[src/rtl/pipe_hazard_ctrl.sv]
// pipe_hazard_ctrl: hazard, forwarding and flush control between ID and EX.
// Tracks outstanding variable-latency loads in a per-register scoreboard,
// resolves EX operands from N forwarding stages, a load-return bypass or the
// register file, and squashes IF/ID and ID/EX for a programmable number of
// cycles after a redirect.
module pipe_hazard_ctrl #(
  parameter int XLEN        = 32,
  parameter int NREG        = 32,
  parameter int FWD_STAGES  = 2,
  parameter int FLUSH_DEPTH = 2,
  parameter int MAX_LOADS   = 4,
  localparam int RW         = $clog2(NREG),
  localparam int SELW       = FWD_STAGES + 2
) (
  input  logic                       clk,
  input  logic                       rst,
  input  logic                       id_valid,
  input  logic [RW-1:0]              id_rs1,
  input  logic [RW-1:0]              id_rs2,
  input  logic                       id_use_rs1,
  input  logic                       id_use_rs2,
  input  logic [RW-1:0]              id_rd,
  input  logic                       id_regwrite,
  input  logic                       id_is_load,
  input  logic [XLEN-1:0]            rf_rs1data,
  input  logic [XLEN-1:0]            rf_rs2data,
  input  logic [FWD_STAGES-1:0]      fwd_we,
  input  logic [FWD_STAGES*RW-1:0]   fwd_rd,
  input  logic [FWD_STAGES*XLEN-1:0] fwd_data,
  input  logic                       ld_done,
  input  logic [RW-1:0]              ld_rd,
  input  logic [XLEN-1:0]            ld_data,
  input  logic                       redirect,
  output logic                       id_issue,
  output logic                       hold_pc,
  output logic                       flush,
  output logic [XLEN-1:0]            rs1_fwd,
  output logic [XLEN-1:0]            rs2_fwd,
  output logic [SELW-1:0]            rs1_sel,
  output logic [SELW-1:0]            rs2_sel,
  output logic [NREG-1:0]            sb_pending,
  output logic                       ld_err,
  output logic [31:0]                stall_count
);

  localparam int CW = $clog2(MAX_LOADS + 1);
  localparam int FW = $clog2(FLUSH_DEPTH + 1);
  localparam logic [CW-1:0] CNT_MAX      = CW'(MAX_LOADS);
  localparam logic [CW-1:0] CNT_ZERO     = CW'(0);
  localparam logic [CW-1:0] CNT_ONE      = CW'(1);
  localparam logic [FW-1:0] FLUSH_RELOAD = FW'(FLUSH_DEPTH - 1);
  localparam logic [FW-1:0] FLUSH_ZERO   = FW'(0);
  localparam logic [FW-1:0] FLUSH_ONE    = FW'(1);
  localparam logic [RW-1:0] REG_ZERO     = RW'(0);

  logic [NREG-1:0] r_sb;
  logic [CW-1:0]   r_cnt;
  logic [FW-1:0]   r_flush_cnt;
  logic            r_ld_err;
  logic [31:0]     r_stall_cnt;

  logic [SELW+XLEN-1:0] w_rs1_res;
  logic [SELW+XLEN-1:0] w_rs2_res;
  logic                 w_haz1;
  logic                 w_haz2;
  logic                 w_waw;
  logic                 w_ldfull;
  logic                 w_stall;
  logic                 w_flush;
  logic                 w_issue;
  logic                 w_ld_issue;
  logic [NREG-1:0]      w_sb_next;

  // Operand source: youngest matching forwarding stage, then the returning
  // load, then the register file. x0 and unused sources always take the RF.
  function automatic logic [SELW+XLEN-1:0] f_resolve(
    input logic [RW-1:0]              src,
    input logic                       use_src,
    input logic [XLEN-1:0]            rf_data,
    input logic [FWD_STAGES-1:0]      we,
    input logic [FWD_STAGES*RW-1:0]   rd,
    input logic [FWD_STAGES*XLEN-1:0] data,
    input logic                       ldv,
    input logic [RW-1:0]              ldr,
    input logic [XLEN-1:0]            ldd
  );
    logic [SELW-1:0] sel;
    logic [XLEN-1:0] res;
    logic            hit;
    sel           = {SELW{1'b0}};
    sel[SELW-1]   = 1'b1;
    res           = rf_data;
    hit           = 1'b0;
    if (use_src && (src != REG_ZERO)) begin
      for (int k = 0; k < FWD_STAGES; k++) begin
        if (!hit && we[k] && (rd[k*RW +: RW] == src)) begin
          hit    = 1'b1;
          sel    = {SELW{1'b0}};
          sel[k] = 1'b1;
          res    = data[k*XLEN +: XLEN];
        end
      end
      if (!hit && ldv && (ldr == src)) begin
        sel             = {SELW{1'b0}};
        sel[FWD_STAGES] = 1'b1;
        res             = ldd;
      end
    end
    return {sel, res};
  endfunction

  // A register is busy when a load to it is pending and its data is not
  // arriving on the bypass this very cycle.
  function automatic logic f_busy(
    input logic [RW-1:0]   r,
    input logic [NREG-1:0] sb,
    input logic            ldv,
    input logic [RW-1:0]   ldr
  );
    return (r != REG_ZERO) && sb[r] && !(ldv && (ldr == r));
  endfunction

  // Operand resolution and issue/stall/flush decision for the ID instruction.
  always_comb begin
    w_rs1_res  = f_resolve(id_rs1, id_use_rs1, rf_rs1data, fwd_we, fwd_rd, fwd_data,
                           ld_done, ld_rd, ld_data);
    w_rs2_res  = f_resolve(id_rs2, id_use_rs2, rf_rs2data, fwd_we, fwd_rd, fwd_data,
                           ld_done, ld_rd, ld_data);
    w_haz1     = id_use_rs1 && f_busy(id_rs1, r_sb, ld_done, ld_rd);
    w_haz2     = id_use_rs2 && f_busy(id_rs2, r_sb, ld_done, ld_rd);
    w_waw      = id_regwrite && f_busy(id_rd, r_sb, ld_done, ld_rd);
    w_ldfull   = id_is_load && (r_cnt == CNT_MAX) && !ld_done;
    w_stall    = id_valid && (w_haz1 || w_haz2 || w_waw || w_ldfull);
    w_flush    = redirect || (r_flush_cnt != FLUSH_ZERO);
    w_issue    = id_valid && !w_stall && !w_flush;
    w_ld_issue = w_issue && id_is_load;
  end

  // Next scoreboard: clear the returning load first so a same-cycle set wins.
  always_comb begin
    w_sb_next = r_sb;
    if (ld_done) begin
      w_sb_next[ld_rd] = 1'b0;
    end else begin
      w_sb_next = r_sb;
    end
    if (w_ld_issue && (id_rd != REG_ZERO)) begin
      w_sb_next[id_rd] = 1'b1;
    end else begin
      w_sb_next = w_sb_next;
    end
  end

  // Scoreboard, outstanding-load count and sticky spurious-return error.
  always_ff @(posedge clk) begin
    if (rst) begin
      r_sb     <= {NREG{1'b0}};
      r_cnt    <= CNT_ZERO;
      r_ld_err <= 1'b0;
    end else begin
      r_sb <= w_sb_next;
      case ({w_ld_issue, ld_done})
        2'b10: r_cnt <= r_cnt + CNT_ONE;
        2'b01: begin
          if (r_cnt == CNT_ZERO) begin
            r_ld_err <= 1'b1;
          end else begin
            r_cnt <= r_cnt - CNT_ONE;
          end
        end
        default: r_cnt <= r_cnt;
      endcase
    end
  end

  // Flush counter: reload on every redirect, otherwise count down to zero.
  always_ff @(posedge clk) begin
    if (rst) begin
      r_flush_cnt <= FLUSH_ZERO;
    end else if (redirect) begin
      r_flush_cnt <= FLUSH_RELOAD;
    end else if (r_flush_cnt != FLUSH_ZERO) begin
      r_flush_cnt <= r_flush_cnt - FLUSH_ONE;
    end else begin
      r_flush_cnt <= r_flush_cnt;
    end
  end

  // Saturating count of cycles spent holding the PC.
  always_ff @(posedge clk) begin
    if (rst) begin
      r_stall_cnt <= 32'h0000_0000;
    end else if (hold_pc && (r_stall_cnt != 32'hFFFF_FFFF)) begin
      r_stall_cnt <= r_stall_cnt + 32'h0000_0001;
    end else begin
      r_stall_cnt <= r_stall_cnt;
    end
  end

  assign rs1_sel     = w_rs1_res[SELW+XLEN-1 -: SELW];
  assign rs1_fwd     = w_rs1_res[XLEN-1:0];
  assign rs2_sel     = w_rs2_res[SELW+XLEN-1 -: SELW];
  assign rs2_fwd     = w_rs2_res[XLEN-1:0];
  assign flush       = w_flush;
  assign hold_pc     = w_stall && !w_flush;
  assign id_issue    = w_issue;
  assign sb_pending  = r_sb;
  assign ld_err      = r_ld_err;
  assign stall_count = r_stall_cnt;

endmodule

[config.mk]
export PLATFORM = asap7
export DESIGN_NAME = pipe_hazard_ctrl
export DESIGN_NICKNAME = d
export VERILOG_FILES = /design/src/rtl/pipe_hazard_ctrl.sv
export SDC_FILE = /design/constraint.sdc
export NUM_CORES = 1
export LEC_CHECK = 0
export BUFFER_PORTS_ARGS = -buffer_cell BUFx2_ASAP7_75t_R
export CAP_MARGIN = 20
export CORE_MARGIN = 1.2
export CORE_UTILIZATION = 35
export CORNER = WC
export CTS_BUF_LIST = BUFx8_ASAP7_75t_R
export CTS_CLUSTER_SIZE = 28
export DETAILED_ROUTE_END_ITERATION = 8
export PLACE_DENSITY_LB_ADDON = 0.1
export REMOVE_ABC_BUFFERS = 1
export SYNTH_ARGS = -nofsm -noshare
export SYNTH_HDL_FRONTEND = slang
export SYNTH_SLANG_ARGS = --single-unit
export TNS_END_PERCENT = 1
[constraint.sdc]
# times in ps, capacitances in fF
create_clock -name clk -period 904 [get_ports clk]
set_input_delay 90.4 -clock clk [delete_from_list [all_inputs] [get_ports clk]]
set_output_delay 90.4 -clock clk [all_outputs]
set_load 3 [all_outputs]
* Word level (Yosys, flattened, before mapping)
Index checks and enable logic that the tools add are counted.
** Word-level totals
- Register bits :: 70
- Latch bits :: 0
- Bits in writable memories :: 0
- Bits in read-only memories :: 0
- Bits of input ports :: 201
- Output and inout bits :: 140
- Logic and storage cells :: 130
- Memories :: 0
** Cells by class
- Add/sub/neg operators :: 4
- Multiply operators :: 0
- Divide/modulo/power cells :: 0
- Order comparisons :: 6
- Eq/ne operators :: 12
- Shifts and indexed selects :: 0
- Mux-type cells :: 40
- Bitwise operators :: 3
- Reduce and logical (&&, ||, !) cells :: 59
** Operators by type and width (number)
- 32-bit two-way mux :: 10
- 5-bit equality test :: 7
- 1-bit logical AND :: 35
- 32-bit by 1-bit adder with 32-bit output, second input constant :: 1
- 32-bit AND :: 1
- 4-bit two-way mux :: 8
- 32-bit != test, second input constant :: 1
- 32-bit inverter :: 1
- 32-bit OR :: 1
- 5-bit by 6-bit less-than comparator with 1-bit output, second input constant :: 4
- 1-bit binary-select mux with 5-bit select :: 3
- 1-bit two-way mux :: 15
- 5-bit nonzero test :: 3
- 1-bit demux with 5-bit select :: 2
- 5-bit by 1-bit greater-or-equal comparator with 1-bit output, second input constant :: 2
- 1-bit zero test :: 10
- 3-bit one-hot mux with 2 select lines :: 1
- 2-bit nonzero test :: 3
- 1-bit logical OR :: 4
- 2-bit AND reduction :: 2
- 3-bit by 1-bit adder with 3-bit output, second input constant :: 1
- 3-bit equality test, second input constant :: 1
- 3-bit zero test :: 1
- 3-bit two-way mux :: 1
- other kinds (6) :: 6

* Longest topological paths before layout
Gate-level depths: netlist of run 1.
- Word-level depth :: 16
- Gate-level depth with buffers :: 14
- Mapped depth without buffers :: 9

* Least setup slack after synthesis of run 1
No wires, ideal clock.
- Path type :: input -> output
- Start :: input port id_rs1[1]
- End :: output port rs1_fwd[0]
- Arrival time :: 578.3 ps
- Data required time :: 813.6 ps
- Path slack :: 235.3 ps
- Stages on the path :: 12
- Buffers on the path :: 3
- Cell sequence :: BUFx2 INVx1 OA222x2 AND4x1 OA211x2 BUFx2 INVx1 AND2x2 BUFx2 AO22x1 OA22x2 OA22x2
** On the way
- Word-level cells in the longest chain between the ends :: 14
- Elaborated cells on any way between the ends :: 20
- Classes of those cells :: eq/ne: 3; mux: 8; reduce/logical: 9
** RTL lines
- start: declaration :: line 18 : input logic [RW-1:0] id_rs1,
- 5-bit equality test :: line 96 : if (!hit && we[k] && (rd[k*RW +: RW] == src)) begin
- 1-bit logical AND :: line 96
- 1-bit two-way mux :: line 96
- 1-bit two-way mux :: line 94 : if (use_src && (src != REG_ZERO)) begin
- 1-bit zero test :: line 96
- 1-bit logical AND (2 in a row) :: line 96
- 1-bit two-way mux :: line 96
- 1-bit two-way mux :: line 94
- 1-bit zero test :: line 103 : if (!hit && ldv && (ldr == src)) begin
- 1-bit logical AND (2 in a row) :: line 103
- 32-bit two-way mux :: line 103
- 32-bit two-way mux * :: line 94
- end: declaration :: line 37 : output logic [XLEN-1:0] rs1_fwd,
Every way passes the cells marked *; elsewhere a longest branch is shown, timed or not. The select of a mux whose other input is x is not followed.

* Worst setup path after layout of run 1
- Start :: input port id_rs1[0]
- End :: output port rs1_fwd[22]
Same word-level chain as after synthesis.

==> results of run 1 <==
-- sequential cells by signal (all words and copies together) (netlist names) --
register and count:
sb_pending 32, stall_count 32, r_cnt 3, r_flush_cnt 2, ld_err 1
-- final cells by class --
class	count	area, um^2
Sequential cell	70	20.4
Timing Repair Buffer	360	26.3
Clock inverter	7	0.991
Tap cell	136	3.97
Fill cell	1886	195
Multi-Input combinational cell	762	87.5
Inverter	107	4.71
Clock buffer	9	1.57
-- layout by cell type, fill, tap and decap left out, types with 4 or more instances in the layout --
cell	netlist	final
BUFx8	0	9
AOI21x1	38	38
OA211x2	37	37
AND2x2	39	39
AND3x1	37	37
DFFHQNx1	70	70
OR4x1	31	31
XNOR2x2	28	28
OA21x2	76	76
BUFx2	95	357
INVx1	105	106
OR5x1	12	12
AO21x1	79	79
OA22x2	126	126
OR3x1	43	43
NOR3x1	7	7
AO221x1	4	4
OR2x2	6	6
NAND2x1	32	32
AOI211x1	8	8
AO22x1	64	64
NOR2x1	37	37
OAI21x1	22	22
AND4x1	12	12
AOI221x1	6	6
-- path summary, 6_finish.rpt --
check / startpoint / end / cells past startpoint
max: id_rs1[0] / rs1_fwd[22] / 10
min: redirect / r_flush_cnt[1] / 3
max reg2reg: stall_count[0] / stall_count[27] / 8
min reg2reg: stall_count[16] / stall_count[16] / 1
-- Yosys cell counts (all sizes together), types with 6 or more instances --
master	count	area share
INV	107	0.039
OA211	37	0.036
OAI21	22	0.021
AND3	37	0.027
DFFHQN	70	0.17
AOI221	6	0.010
OR2	6	0.0043
AOI21	38	0.037
AOI211	8	0.012
NAND2	33	0.024
AND2	39	0.028
OR5	12	0.012
NOR3	7	0.0093
NOR2	37	0.027
XNOR2	28	0.037
AND4	12	0.010
OA21	76	0.064
OR4	31	0.026
BUF	107	0.067
AO21	79	0.057
OR3	43	0.031
OA22	126	0.15
AO22	64	0.070
-- metal layers --
metal	part of all wire	up-vias	wire length [um]
M7	0	-	0
M6	0.00021	0	1
M5	0.051	4	236
M4	0.12	225	560
M3	0.47	889	2210
M2	0.36	6560	1660
M1	-	4419	-
-- metrics by stage --
stage                     worst slack (ps)  hold WS, ps  area (um^2)  std cells
after detailed placement               127         85.2          143       1435
final                                  121         44.8          145       1451
after CTS                              134         41.0          145       1451
after global placement                 127         85.7          143       1435
after global routing                   105         41.0          145       1451
after floorplan                        101         79.6          113        939
-- kinds of logic after synthesis --
family          synth area share
flops                      0.169
buf+inv                    0.106
simple gates               0.201
xor+xnor                  0.0385
compound gates             0.485
-- where the power goes --
| group | switching (mW) | internal (mW) |
|---|---|---|
| registers | 0.000324 | 0.0726 |
| logic | 0.0390 | 0.0356 |
| clock network | 0.0311 | 0.0294 |
-- critical path, stage by stage --
cell and delay (ps):
BUFx2 87, XNOR2x2 82, AND4x1 26, OA211x2 91, INVx1 32, AND2x2 93, AO22x1 66, OA22x2 38
OA22x2 32, BUFx2 36
==> run summary, run 1 <==
Routed Antenna Nets = 0
Achievable frequency = 1280 MHz
Number of vias per cell = 8.34
Min cycle time layout = 783 ps
Final net count = 1,511
Initial Util = 0.355
M3 Resource Use GR = 0.249
Core footprint = 340 um^2
Root buffer cell = BUFx8
Gate Count Post-Synth = 1,046
First-pass GRT wire length = 6.64 mm
Max_slew headroom = 0.296
Max_cap viols = 0
Final GP Congestion = 0.614
DRT Pass-1 Iters = 4
Wirelength per Cell = 3.21 um
Starting DRT DRC Count = 218
Max FO, Critical Path = 31
Fin crit share = 0.866
Post-synth cell types = 36
Crit path DAT = 692 ps
Pwr Density = 1440 mW/mm^2
Synth Warn # = 1
Via count = 12,097
RSZ-0062 raised after global routing = false
Req. time, crit path = 814 ps
Clock Tree Buf Depth = 2
Sink Count = 70
R2R Setup Slk = 178 ps
Min-delay worst type = in -> reg
Share of cells above drive strength 1 = 0.532
Max Slew Vio Count = 0
Mapped cell area = 121 um^2
GRT overflow = 0
Leakage = 1910 nW
Peak supply drop = 0.675 mV
Final clock skew = 5.30 ps
M4 Use GR = 0.0522
Hold buffers post-CTS = 0
# IOs = 341
Primary FF master, synth = DFFHQNx1
CTS tree = done
Worst-margin pin slew = 225 ps
Input/output buffers = 340
N_diodes = 0
Setup Buffers After CTS = 0
Total global-route track usage = 0.122
Layout area overhead = 20.5%
CTS buffer count = 9
FFs w/ async S/R, synth = 0
Htree depth = 3
DP HPWL = 3.65 mm
Total power = 0.210 mW
M2 Use GR = 0.254
# setup viols final = 0
Final hold violation count = 0
Sequential element share of the synthesized area = 0.169
Die height = 21.0 um
Worst-skew pair later-pin latency = 80 ps
Number of global-route vias before repair = 10,821
WL final = 4.66 mm
#FFs+latches synth = 70
Die area = 440 um^2
Status = completed
GRT Max-Usage Layer = M2
Finished Core Util = 0.428
Largest net degree at the start of global routing = 35
Startpoint Class = input port
FP Rows = 68
Final setup TNS = 0 ps
Critical path class = in -> out
Clock-pin transition on the worst setup and hold timing paths = 26 ps
Avg Inst Size Synth = 0.115 um^2
# resized after CTS = 0
Crit. End Element = output pin
DRC Markers = 0
Die width = 21.0 um
No activity file was read; power rests on OpenSTA's default activity.
==> run 2: changes to the inputs <==
--- a/config.mk
+++ b/config.mk
@@ -8,7 +8,7 @@
 export BUFFER_PORTS_ARGS = -buffer_cell BUFx2_ASAP7_75t_R
 export CAP_MARGIN = 20
 export CORE_MARGIN = 1.2
-export CORE_UTILIZATION = 35
+export CORE_UTILIZATION = 53
 export CORNER = WC
 export CTS_BUF_LIST = BUFx8_ASAP7_75t_R
 export CTS_CLUSTER_SIZE = 28
==> run summary, run 2 (synthesis gave the netlist of run 1 again) <==
Root buffer cell = BUFx8 (unchanged)
# setup viols final = 0 (unchanged)
Min-delay worst type = in -> reg (unchanged)
Via count = 12,039 (was 12,097)
DRC Markers = 0 (unchanged)
Final GP Congestion = 0.599 (was 0.614)
First-pass GRT wire length = 5.81 mm (was 6.64 mm)
Achievable frequency = 1280 MHz (about the same)
Clock Tree Buf Depth = 2 (unchanged)
Final hold violation count = 0 (unchanged)
# resized after CTS = 0 (unchanged)
Req. time, crit path = 814 ps (about the same)
Pre-CTS setup slack = 114 ps (was 127 ps)
Max Slew Vio Count = 0 (unchanged)
Hold buffers post-CTS = 0 (unchanged)
Setup Buffers After CTS = 0 (unchanged)
Final clock skew = 6.07 ps (was 5.30 ps)
Starting DRT DRC Count = 257 (was 218)
Clock-pin transition on the worst setup and hold timing paths = 26 ps (about the same)
Die height = 17.5 um (was 21.0 um)
Sink Count = 70 (unchanged)
Final setup margin = 123 ps (was 121 ps)
Htree depth = 3 (unchanged)
Leakage = 1910 nW (about the same)
Critical path class = in -> out (unchanged)
Max_cap viols = 0 (unchanged)
Worst-skew pair later-pin latency = 80 ps (about the same)
Largest net degree at the start of global routing = 35 (unchanged)
GRT overflow = 0 (unchanged)
Max_slew headroom = 0.294 (was 0.296)
Core footprint = 223 um^2 (was 340 um^2)
Max FO, Critical Path = 34 (was 31)
Final setup TNS = 0 ps (unchanged)
Die width = 17.5 um (was 21.0 um)
Commonest non-fill, non-tap cell in the layout = BUFx2 (unchanged)
CTS tree = done (unchanged)
Peak supply drop = 0.673 mV (was 0.675 mV)
Initial Util = 0.541 (was 0.355)
N_diodes = 0 (unchanged)
FP Rows = 55 (was 68)
CTS buffer count = 9 (unchanged)
Most frequent cells in the layout = BUFx2, OA22x2, INVx1 (unchanged)
Wirelength per Cell = 2.82 um (was 3.21 um)
Status = completed (unchanged)
WL final = 4.01 mm (was 4.66 mm)
Worst-margin pin slew = 226 ps (was 225 ps)
Layout area overhead = 19.6% (was 20.5%)
RSZ-0062 raised after global routing = false (unchanged)
Min cycle time layout = 781 ps (was 783 ps)
DRT Pass-1 Iters = 4 (unchanged)
Share of cells above drive strength 1 = 0.532 (about the same)
Die area = 306 um^2 (was 440 um^2)
DP HPWL = 3.05 mm (was 3.65 mm)
Startpoint Class = input port (unchanged)
Routed Antenna Nets = 0 (unchanged)
Fin crit share = 0.864 (was 0.866)
Crit path DAT = 690 ps (was 692 ps)
Pwr Density = 1450 mW/mm^2 (was 1440 mW/mm^2)
Final net count = 1,509 (was 1,511)
Number of vias per cell = 8.46 (was 8.34)
Total global-route track usage = 0.149 (was 0.122)
# IOs = 341 (unchanged)
Input/output buffers = 340 (unchanged)
Number of global-route vias before repair = 10,567 (was 10,821)
Crit. End Element = output pin (unchanged)
run 2: changes by cell type in the layout (fill, tap and decap cells not counted), sizes merged:
cell and change:
INV +2, BUF -2, CKINVDC -2
run 2: stage by stage:
step | power, mW | hold slack (ps) | instance area, um^2 | utilization | std cells
finish | 0.209 | 43.6 | 144 | 0.647 | 1423
global route | 0.214 | 45.1 | 144 | 0.647 | 1423
CTS | 0.209 | 43.3 | 144 | 0.647 | 1423
detailed placement | 0.150 | 87.6 | 142 | 0.637 | 1407
global placement | 0.150 | 86.4 | 142 | 0.637 | 1407
floorplan | 0.119 | 79.6 | 113 | - | 939
run 2: area by class of cell:
cell class,count,area (um^2)
clock buffer,9,1.57
clock inverter,7,0.612
fill,1314,78.6
inverter,107,4.71
multi-input combinational,762,87.5
sequential,70,20.4
tap,110,3.21
timing repair buffer,358,26.3
run 2: critical path: stages:
cell and delay, ps:
BUFx2 58, INVx1 75, OA222x2 70, AND4x1 41, OA211x2 49, BUFx2 98, NOR2x1 48, AO21x1 44
AO21x1 32, OA31x2 41, BUFx2 38
run 2: report_power, final:
part / switching [mW] / total [mW] / internal, mW
registers: 0.000313 / 0.0731 / 0.0726
logic: 0.0384 / 0.0755 / 0.0354
clock network: 0.0307 / 0.0604 / 0.0296
total: 0.0694 / 0.209 / 0.138
run 2: layer usage:
layer / up-vias / global-route usage / wire [um]
M5: 0 / 0.0383 / 165
M4: 186 / 0.0593 / 657
M3: 1191 / 0.299 / 1850
M7: - / 0 / 0
M6: 0 / 0 / 0
M2: 6247 / 0.330 / 1340
M1: 4415 / - / -
run 2: path summary, 6_finish.rpt:
kind	cells after the start	start	end	slack (ps)
setup / recovery	11	id_rs1[1]	rs1_fwd[30]	123
hold / removal	3	redirect	r_flush_cnt[1]	44
setup reg to reg	8	stall_count[0]	stall_count[15]	176
hold reg to reg	1	stall_count[31]	stall_count[31]	86
==> run 3: changes to the inputs <==
--- a/config.mk
+++ b/config.mk
@@ -14,6 +14,7 @@
 export CTS_CLUSTER_SIZE = 28
 export DETAILED_ROUTE_END_ITERATION = 8
 export PLACE_DENSITY_LB_ADDON = 0.1
+export RECOVER_POWER = 25
 export REMOVE_ABC_BUFFERS = 1
 export SYNTH_ARGS = -nofsm -noshare
 export SYNTH_HDL_FRONTEND = slang
==> run summary, run 3 (synthesis gave the netlist of run 1 again) <==
Commonest non-fill, non-tap cell in the layout = BUFx2 (unchanged)
Via count = 12,040 (was 12,039)
Critical path class = in -> out (unchanged)
Crit path cell chain = BUFx2, INVx1, OA222x2, AND4x1, OA211x2, BUFx2, NOR2x1, AO21x1, AO21x1, OA31x2, BUFx2 (unchanged)
Root buffer cell = BUFx8 (unchanged)
Final net count = 1,509 (unchanged)
Min-delay worst type = in -> reg (unchanged)
Most frequent cells in the layout = BUFx2, OA22x2, INVx1 (unchanged)
Layout area overhead = 19.5% (was 19.6%)
Achievable frequency = 1280 MHz (unchanged)
Share of cells above drive strength 1 = 0.532 (unchanged)
Sink Count = 70 (unchanged)
GRT overflow = 0 (unchanged)
Setup Buffers After CTS = 0 (unchanged)
N_diodes = 0 (unchanged)
Die area = 306 um^2 (unchanged)
Crit. End Element = output pin (unchanged)
Final GP Congestion = 0.599 (unchanged)
Fill cells = 1,315 (was 1,314)
Input/output buffers = 340 (unchanged)
Min cycle time layout = 781 ps (unchanged)
RSZ-0062 raised after global routing = false (unchanged)
Dpl cell area = 142 um^2 (unchanged)
Total global-route track usage = 0.149 (unchanged)
Multi-input gate area = 87.5 um^2 (unchanged)
Peak supply drop = 0.673 mV (about the same)
Worst-margin pin slew = 226 ps (unchanged)
Total power = 0.209 mW (about the same)
Final clock skew = 6.07 ps (unchanged)
Max_slew headroom = 0.294 (unchanged)
Crit path DAT = 690 ps (about the same)
Initial Util = 0.541 (unchanged)
Worst Reg-to-Reg Cells = 8 (unchanged)
Slowest cell on the critical path = BUFx2 (unchanged)
Finished Core Util = 0.647 (about the same)
# resized after CTS = 0 (unchanged)
Max Slew Vio Count = 0 (unchanged)
Leakage = 1910 nW (about the same)
DRT Pass-1 Iters = 4 (unchanged)
Die height = 17.5 um (unchanged)
Final hold violation count = 0 (unchanged)
Register area = 20.4 um^2 (unchanged)
DP HPWL = 3.05 mm (unchanged)
WL final = 4.01 mm (unchanged)
Clock-pin transition on the worst setup and hold timing paths = 26 ps (about the same)
# setup viols final = 0 (unchanged)
Fin crit share = 0.864 (unchanged)
Final Cell Area = 144 um^2 (about the same)
CTS tree = done (unchanged)
Clock Tree Buf Depth = 2 (unchanged)
Routed Antenna Nets = 0 (unchanged)
Number of global-route vias before repair = 10,567 (unchanged)
Delay-heaviest family, CP = buffers and inverters (unchanged)
Status = completed (unchanged)
Starting DRT DRC Count = 257 (unchanged)
Hold buffers post-CTS = 0 (unchanged)
Max_cap viols = 0 (unchanged)
Wirelength per Cell = 2.82 um (unchanged)
Htree depth = 3 (unchanged)
FP Rows = 55 (unchanged)
DRC Markers = 0 (unchanged)
Die width = 17.5 um (unchanged)
First-pass GRT wire length = 5.81 mm (unchanged)
Req. time, crit path = 814 ps (about the same)
WP buf/inv = 4 (unchanged)
Largest net degree at the start of global routing = 35 (unchanged)
Crit-path most repeated cell = BUFx2 (unchanged)
Number of vias per cell = 8.46 (about the same)
Core footprint = 223 um^2 (unchanged)
Max FO, Critical Path = 34 (unchanged)
Pwr Density = 1450 mW/mm^2 (about the same)
CTS buffer count = 9 (unchanged)
# IOs = 341 (unchanged)
WP depth = 11 (unchanged)
Final setup TNS = 0 ps (unchanged)
Hold WS = 43.6 ps (about the same)
Startpoint Class = input port (unchanged)
Hold Crit Depth = 3 (unchanged)
Max stage delay on crit path = 98 ps (about the same)
Worst-skew pair later-pin latency = 80 ps (about the same)
run 3: cell types whose count changed in the layout (fill, tap and decap cells not counted):
cell   previous run  this run
BUFx3             6         5
BUFx2           350       351
run 3: layer usage:
metal	vias up	routed length, um	global-route usage
M4	186	657	0.0593
M1	4415	-	-
M2	6248	1340	0.330
M7	-	0	0
M3	1191	1850	0.299
M6	0	0	0
M5	0	165	0.0383
run 3: path summary, 6_finish.rpt:
kind	endpoint	startpoint	slack, ps
max	rs1_fwd[30]	id_rs1[1]	123
max reg2reg	stall_count[15]	stall_count[0]	176
min reg2reg	stall_count[31]	stall_count[31]	86
min	r_flush_cnt[1]	redirect	44
run 3: where the power goes:
part	internal, mW	switching (mW)	total (mW)
Clock	0.0296	0.0307	0.0604
Combinational	0.0354	0.0384	0.0754
Sequential	0.0726	0.000313	0.0731
run 3: tightest hold or removal path: cells and delay by family:
family / cells / cell delay, ps
simple gates: 1 / 23
buf+inv: 2 / 32
run 3: layout make-up:
| cell class | count | share of cell area |
|---|---|---|
| clock buffers | 9 | 0.0109 |
| well taps | 110 | 0.0222 |
| flip-flops and latches | 70 | 0.141 |
| repair buffers | 358 | 0.182 |
| clock inverters | 7 | 0.00424 |
| multi-input cells | 762 | 0.606 |
| inverters | 107 | 0.0326 |
run 3: metrics by stage:
step	setup WS (ps)	std cells
3_3_place_gp	123	1407
5_1_grt	109	1423
4_1_cts	131	1423
6_report	123	1423
3_5_place_dp	114	1407
2_1_floorplan	101	939
